`src/rtl/run_step_ctrl.sv`:
```
// run_step_ctrl
// Execution controller that sits directly after the push-button debouncer.
// Every change of the debounced level is one press. A press in IDLE starts
// free-running execution or a fixed-length single-step burst. A CPU halt
// request moves the controller into a sticky HALT state. The block also keeps
// a saturating count of clock-enabled cycles for the display logic.
//
// Ports:
//   clk          system clock, rising edge
//   rst_n        asynchronous active-low reset
//   toggle_in    debounced button level; each change is one press
//   step_mode    1 = single-step, 0 = free-run; sampled only on a press in IDLE
//   halt_req     CPU halt request (level)
//   cpu_en       pipeline clock-enable
//   running      high while free-running
//   halted       high while halted (sticky until reset)
//   press_pulse  one-cycle pulse for every detected press, accepted or not
//   cycle_cnt    saturating count of cycles with cpu_en=1 since reset

module run_step_ctrl #(
    parameter int STEP_CYCLES = 1,
    parameter int CNT_W       = 16
) (
    input  logic             clk,
    input  logic             rst_n,
    input  logic             toggle_in,
    input  logic             step_mode,
    input  logic             halt_req,
    output logic             cpu_en,
    output logic             running,
    output logic             halted,
    output logic             press_pulse,
    output logic [CNT_W-1:0] cycle_cnt
);

    // A zero step length would give an empty burst; it is treated as 1.
    // Values above the 8-bit counter range are clamped.
    localparam logic [7:0] STEP_LOAD =
        (STEP_CYCLES < 1)   ? 8'd1   :
        (STEP_CYCLES > 255) ? 8'd255 : 8'(STEP_CYCLES);

    localparam logic [CNT_W-1:0] CNT_MAX = {CNT_W{1'b1}};

    typedef enum logic [1:0] {
        ST_IDLE = 2'd0,
        ST_RUN  = 2'd1,
        ST_STEP = 2'd2,
        ST_HALT = 2'd3
    } state_t;

    state_t           state_reg;
    state_t           state_next;
    logic [7:0]       step_cnt_reg;
    logic [7:0]       step_cnt_next;
    logic             prev_toggle_reg;
    logic             press_pulse_reg;
    logic [CNT_W-1:0] cycle_cnt_reg;
    logic             press;

    // prev_toggle resets to the debouncer's reset level (0) so that no
    // spurious press is seen when reset is released.
    assign press = toggle_in ^ prev_toggle_reg;

    always_ff @(posedge clk or negedge rst_n) begin
        if (!rst_n) begin
            state_reg       <= ST_IDLE;
            step_cnt_reg    <= 8'd0;
            prev_toggle_reg <= 1'b0;
            press_pulse_reg <= 1'b0;
            cycle_cnt_reg   <= '0;
        end else begin
            state_reg       <= state_next;
            step_cnt_reg    <= step_cnt_next;
            prev_toggle_reg <= toggle_in;
            press_pulse_reg <= press;
            // Count edges at which the enable was active; hold at full scale.
            if (cpu_en && (cycle_cnt_reg != CNT_MAX)) begin
                cycle_cnt_reg <= cycle_cnt_reg + CNT_W'(1);
            end
        end
    end

    always_comb begin
        state_next    = state_reg;
        step_cnt_next = step_cnt_reg;
        case (state_reg)
            ST_IDLE: begin
                // halt_req is deliberately ignored while the CPU is stopped.
                if (press) begin
                    if (step_mode) begin
                        state_next    = ST_STEP;
                        step_cnt_next = STEP_LOAD;
                    end else begin
                        state_next = ST_RUN;
                    end
                end
            end
            ST_RUN: begin
                // A halt in the same cycle as a press wins over the pause.
                if (halt_req) begin
                    state_next = ST_HALT;
                end else if (press) begin
                    state_next = ST_IDLE;
                end
            end
            ST_STEP: begin
                // The counter holds the number of enabled cycles remaining,
                // including the current one; leaving at 1 gives exactly
                // STEP_LOAD enabled cycles. Presses are ignored here.
                if (halt_req) begin
                    state_next    = ST_HALT;
                    step_cnt_next = 8'd0;
                end else if (step_cnt_reg <= 8'd1) begin
                    state_next    = ST_IDLE;
                    step_cnt_next = 8'd0;
                end else begin
                    step_cnt_next = step_cnt_reg - 8'd1;
                end
            end
            ST_HALT: begin
                state_next = ST_HALT;
            end
            default: begin
                state_next    = ST_IDLE;
                step_cnt_next = 8'd0;
            end
        endcase
    end

    // Pure decodes of the registered state: no input-to-output paths, and
    // the async reset removes the enable immediately.
    assign cpu_en      = (state_reg == ST_RUN) || (state_reg == ST_STEP);
    assign running     = (state_reg == ST_RUN);
    assign halted      = (state_reg == ST_HALT);
    assign press_pulse = press_pulse_reg;
    assign cycle_cnt   = cycle_cnt_reg;

endmodule

```
`config.mk`:
```
export PLATFORM = asap7
export DESIGN_NAME = run_step_ctrl
export DESIGN_NICKNAME = d
export VERILOG_FILES = /design/src/rtl/run_step_ctrl.sv
export SDC_FILE = /design/constraint.sdc
export NUM_CORES = 1
export LEC_CHECK = 0
export CAP_MARGIN = 20
export CORE_AREA = 1.5 1.5 7.9 8.1
export CORNER = TC
export CTS_BUF_LIST = BUFx8_ASAP7_75t_R
export CTS_CLUSTER_DIAMETER = 50
export CTS_CLUSTER_SIZE = 20
export DETAILED_ROUTE_END_ITERATION = 10
export DIE_AREA = 0 0 9.4 9.6
export DONT_BUFFER_PORTS = 1
export PLACE_DENSITY = 0.74
export SETUP_SLACK_MARGIN = 10.0
export SLEW_MARGIN = 15
export SYNTH_ARGS = -nofsm -noshare
export SYNTH_HDL_FRONTEND = slang
export SYNTH_SLANG_ARGS = --single-unit
export TNS_END_PERCENT = 5
```
`constraint.sdc`:
```
# times in ps, capacitances in fF
create_clock -name clk -period 295 [get_ports clk]
set_input_delay 0 -clock clk [delete_from_list [all_inputs] [get_ports clk]]
set_output_delay 0 -clock clk [all_outputs]
set_load 2 [all_outputs]
```
==> summary.txt, run 1 <==
Run status
  – Status: finished clean

Clocking
  – CTS sink cnt: 28
  – Max clock buf depth: 2
  – Skew-Pair Late Insertion Delay: 46 ps
  – Post-cts hold buffer count: 12
  – Setup Fix Bufs, Post-CTS: 0
  – Htree depth: 1
  – Clock Root Buffer: BUFx8
  – CTS tree: done
  – Total CTS buffers: 3
  – Register clock-pin slew on the reported worst setup and hold paths: 17 ps
  – CTS resizes: 0

Synthesis
  – Most frequent cell after synthesis: DFFASRHQNx1
  – Top-area cell type share of the netlist area: 47.2%
  – Synth top cells by count: DFFASRHQNx1, INVx1, AND2x2, AOI21x1, XNOR2x1
  – Synth area leaders: DFFASRHQNx1, XNOR2x1, INVx1, AOI21x1, AND2x2
  – Area leader, netlist: DFFASRHQNx1
  – Synthesis Warnings: 1
  – Register area share after synthesis: 47.2%
  – #FFs+latches synth: 28
  – Post-Syn Area per Cell: 0.154 um2
  – Synthesized instance count: 146
  – Async SR Flop Fraction: 100%
  – Main synth FF type: DFFASRHQNx1
  – Synth Cell Area: 22.5 um2
  – Yosys cell types: 30

GRT
  – Vias in the first global route: 1464
  – Gr usage total: 5.65%
  – Total grt overflow: 0
  – GR Layer Usage M2: 12.2%
  – Routing usage on M3: 12.0%
  – Largest net degree at the start of global routing: 29
  – First-pass GRT wire length: 650 um
  – Busiest grt layer: M2
  – M4 Resource Use GR: 1.68%

Worst setup path
  – Worst-path fanout max: 10
  – Startpoint type of the worst setup path: flip-flop
  – CP cell instances: XNOR2x1 > OR4x1 > OR4x1 > OAI21x1
  – CP Class: flip-flop to flip-flop
  – CP max stage delay: 90 ps
  – Slowest cell on crit path: DFFASRHQNx1
  – Arrival time worst endpoint: 299 ps
  – Worst EP required: 323 ps
  – Crit end category: flip-flop
  – Crit path top cell by count: OR4x1
  – Worst path bufs/invs: 0
  – Largest delay share family, worst path: simple AND/OR/NAND/NOR gates
  – Reg2reg start: state_reg[0]
  – Worst Setup SP: state_reg[0]

Floorplan
  – Core area: 41.3 um2
  – Cell row count: 24
  – Die area: 90.2 um2
  – Initial Utilization: 54.4%
  – Chip Width: 9.40 um
  – Die Height: 9.60 um
  – Io pins: 25

Routing
  – Antenna Nets Post-Route: 0
  – DRC violations left: 0
  – Via-per-instance ratio: 6.28
  – Initial DRT Pass Iterations: 2
  – WL/cell: 1.64 um
  – Vias: 1527
  – DRT Wirelength: 398 um
  – Detailed Route Iter0 Violations: 44

Final layout
  – Fillcell total: 239
  – Max reg flops: 16
  – Final cell count without fillers: 243
  – Syn-to-layout area delta: 19.9%
  – Layout Nets: 202
  – Design Area, Final: 26.9 um2
  – Inserted Diodes: 0
  – Share of post-route cells with drive strength above 1: 26.7%

Worst hold path
  – Hold path start: halt_req
  – Worst hold path type: primary input to flip-flop

Power and ir drop
  – VDD IR max: 3.21 mV
  – Pwr Density: 11000 nW/um2
  – Leak: 19.5 nW

STA
  – Min Hold Slack: 3.46 ps
  – Tmin final: 271 ps
  – Worst setup margin: 23.8 ps
  – Final worst-path cycle share: 91.9%
  – Final setup TNS: 0 ps
  – Unrepaired setup endpoints after global routing: no
  – Max frequency: 3690 MHz
  – Max Clock Skew: 1.95 ps
  – Slew Limit Fails: 0
  – Final setup vio count: 0
  – Final hold vios: 0
  – Slew @ Worst Pin: 118 ps
  – Slew margin rel.: 63.1%

Place
  – HPWL Detailed: 305 um
  – Input/output buffers: 0
  – Post-Place Worst Slack: 22.7 ps
  – Post-Place Cell Area: 25.5 um2
  – Dpl cells: 228
  – Final GP Congestion: 0.519

Run
  – Max cap viols: 0
-- path summary, 6_finish.rpt --
kind / slack (ps) / cells past startpoint / endpoint
max: 24 / 4 / cycle_cnt[15]
min: 3 / 3 / step_cnt_reg[5]
max reg2reg: 24 / 4 / cycle_cnt[15]
min reg2reg: 59 / 1 / cycle_cnt[15]
max in group asynchronous: 265 / 3 / step_cnt_reg[6]
min in group asynchronous: 4 / 3 / cycle_cnt[11]
-- metrics by stage --
step | total power, W | utilization (%)
6_report | 0.000296 | 65.3
5_1_grt | 0.000306 | 65.3
4_1_cts | 0.000297 | 65.3
3_5_place_dp | 0.000226 | 61.9
3_3_place_gp | 0.000224 | 61.9
2_1_floorplan | 0.000208 | -
-- cells in the final DEF (no fill, tap or decap), types with 6 or more instances in the layout --
cell,n
TIEHIx1,28
BUFx2,12
AOI21x1,9
XNOR2x1,9
BUFx3,9
INVx1,25
AND3x1,6
OR4x1,8
AND2x2,10
DFFASRHQNx1,28
-- metal layers --
layer | wire, um | part of all wire, %
M3 | 201 | 51
M2 | 144 | 36
M7 | 0 | 0
M6 | 0 | 0
M5 | 13 | 3.3
M4 | 39 | 9.8
-- final cells by class --
class / count / area, um2 / area share, %
sequential: 28 / 10.6 / 39.4
multi-input combinational: 89 / 10.4 / 38.5
clock buffer: 3 / 0.525 / 1.95
inverter: 26 / 1.15 / 4.27
timing repair buffer: 21 / 1.66 / 6.17
tap: 48 / 1.40 / 5.19
tie: 28 / 1.22 / 4.55
-- cell families after synthesis --
family / synth area share (%)
AOI/OAI and AO/OA: 16.3
xor gates and xnor gates: 9.86
buffers and inverters: 6.42
DFF: 47.2
other: 0.195
and+or+nand+nor: 20.0
-- report_power, final --
part           internal, W  leakage, nW  total [W]  switching [W]
combinational    0.0000429         14.3  0.0000874      0.0000445
sequential        0.000119         4.50   0.000142      0.0000224
clock            0.0000349        0.716  0.0000667      0.0000318
-- worst reg2reg max path, stage by stage, from the launching register on --
cell and delay, ps:
DFFASRHQNx1 90, XNOR2x1 45, OR4x1 53, OR4x1 50, OAI21x1 16
Note: power is estimated with default switching activity, not from simulation.
==> inputs of run 2 (changes only) <==
--- a/config.mk
+++ b/config.mk
@@ -5,7 +5,7 @@
 export SDC_FILE = /design/constraint.sdc
 export NUM_CORES = 1
 export LEC_CHECK = 0
-export CAP_MARGIN = 20
+export CAP_MARGIN = 40
 export CORE_AREA = 1.5 1.5 7.9 8.1
 export CORNER = TC
 export CTS_BUF_LIST = BUFx8_ASAP7_75t_R
@@ -14,6 +14,7 @@
 export DETAILED_ROUTE_END_ITERATION = 10
 export DIE_AREA = 0 0 9.4 9.6
 export DONT_BUFFER_PORTS = 1
+export MAX_ROUTING_LAYER = M5
 export PLACE_DENSITY = 0.74
 export SETUP_SLACK_MARGIN = 10.0
 export SLEW_MARGIN = 15
==> summary.txt, run 2 (synthesis gave the netlist of run 1 again) <==
STA
  – Final worst-path cycle share: 91.3%
  – Worst setup margin: 25.7 ps
  – Tmin final: 269 ps
  – Final setup TNS: 0 ps
  – Slew margin rel.: 62.0%
  – Unrepaired setup endpoints after global routing: no
  – Final hold vios: 0
  – Slew Limit Fails: 0
  – Max frequency: 3710 MHz
  – Slew @ Worst Pin: 122 ps
  – Final setup vio count: 0
  – Max Clock Skew: 2.50 ps

Worst hold path
  – Worst hold path type: primary input to flip-flop

Clocking
  – Post-cts hold buffer count: 12
  – Htree depth: 1
  – CTS tree: done
  – CTS resizes: 0
  – Register clock-pin slew on the reported worst setup and hold paths: 19 ps
  – Setup Fix Bufs, Post-CTS: 0
  – Max clock buf depth: 2
  – Clock Root Buffer: BUFx8
  – Total CTS buffers: 3
  – CTS sink cnt: 28
  – Skew-Pair Late Insertion Delay: 46 ps

GRT
  – Largest net degree at the start of global routing: 29
  – Total grt overflow: 0
  – Vias in the first global route: 1415
  – Gr usage total: 7.28%
  – First-pass GRT wire length: 642 um

Routing
  – DRC violations left: 0
  – Initial DRT Pass Iterations: 4
  – DRT Wirelength: 401 um
  – Via-per-instance ratio: 6.25
  – Vias: 1526
  – Antenna Nets Post-Route: 0
  – M3 wire len: 206 um
  – WL/cell: 1.64 um
  – Uppermost layer routed: M5
  – Routed wl M4: 31 um
  – Detailed Route Iter0 Violations: 37
  – WL M2: 149 um

Worst setup path
  – Arrival time worst endpoint: 297 ps
  – Crit end category: flip-flop
  – Largest delay share family, worst path: simple AND/OR/NAND/NOR gates
  – Worst-path fanout max: 10
  – Reg2reg start: state_reg[0]
  – Slowest cell on crit path: DFFASRHQNx1
  – Crit path top cell by count: OR4x1
  – Worst path bufs/invs: 0
  – R2R setup slack: 26 ps
  – Worst R2R End: cycle_cnt[15]
  – CP max stage delay: 90 ps
  – Worst EP required: 323 ps
  – CP Class: flip-flop to flip-flop
  – Worst Setup SP: state_reg[0]
  – Last element of the critical path: cycle_cnt[15]
  – Number of stages on the worst setup path: 4
  – Startpoint type of the worst setup path: flip-flop
  – CP cell instances: XNOR2x1 > OR4x1 > OR4x1 > OAI21x1
  – R2R cell count: 4

Final layout
  – Leading cell types in the layout, fill and taps excluded: DFFASRHQNx1, TIEHIx1, INVx1
  – Share of post-route cells with drive strength above 1: 27.0%
  – Syn-to-layout area delta: 20.7%
  – Fillcell total: 229
  – Inserted Diodes: 0
  – Layout Nets: 202
  – Max reg flops: 16

Place
  – Post-Place Worst Slack: 24.8 ps
  – Input/output buffers: 0
  – HPWL Detailed: 307 um
  – Final GP Congestion: 0.580

Floorplan
  – Die Height: 9.60 um
  – Die area: 90.2 um2
  – Chip Width: 9.40 um
  – Cell row count: 24
  – Core area: 41.3 um2
  – Initial Utilization: 54.4%
  – Io pins: 25

Power and ir drop
  – Pwr Density: 11400 nW/um2
  – VDD IR max: 3.20 mV
  – Leak: 19.7 nW

Run
  – Max cap viols: 0

Run status
  – Status: finished clean
==> run 2: changes by cell type in the layout (fill, tap and decap cells not counted) <==
cell,before,now
BUFx8,3,4
==> run 2: worst min-delay path: stages <==
cell     delay [ps]
OR2x2            18
AO211x2          33
AOI22x1          11
==> run 2: how the worst min path moves through the flow <==
stage,startpoint,endpoint,depth (start not counted)
after global routing,halt_req,step_cnt_reg[5],3
final,halt_req,step_cnt_reg[5],3
after detailed placement,rst_n,state_reg[1],0
after CTS,halt_req,step_cnt_reg[5],3
after floorplan,rst_n,cycle_cnt[0],0
after global placement,rst_n,press_pulse,0
==> run 2: stage by stage <==
| step | util (%) | area [um2] | cells | total power (W) | hold slack, ps |
|---|---|---|---|---|---|
| global route | 65.7 | 27.1 | 244 | 0.000318 | 2.74 |
| global placement | 61.9 | 25.5 | 228 | 0.000224 | -20.5 |
| CTS | 65.7 | 27.1 | 244 | 0.000309 | 2.00 |
| floorplan | - | 23.6 | 173 | 0.000208 | -21.2 |
| detailed placement | 61.9 | 25.5 | 228 | 0.000226 | -20.6 |
| finish | 65.7 | 27.1 | 244 | 0.000308 | 2.61 |
==> run 2: area by class of cell <==
cell class	instances	area [um2]	area share (%)
well taps	48	1.40	5.16
clock buffers	4	0.700	2.58
flip-flops and latches	28	10.6	39.1
repair buffers	21	1.66	6.13
tie cells	28	1.22	4.52
inverters	26	1.15	4.25
multi-input cells	89	10.4	38.2
==> run 2: routing by layer <==
layer,track usage [%],vias up
M3,11.9,96
M4,1.54,16
M7,-,-
M2,12.4,860
M6,-,0
M5,1.11,0
M1,-,554
==> run 2: power by group <==
group / total, W / internal [W] / switching [W] / leakage [nW]
clock: 0.0000794 / 0.0000461 / 0.0000333 / 0.955
combinational: 0.0000877 / 0.0000429 / 0.0000447 / 14.3
sequential: 0.000141 / 0.000119 / 0.0000224 / 4.50
total: 0.000308 / 0.000208 / 0.000100 / 19.7
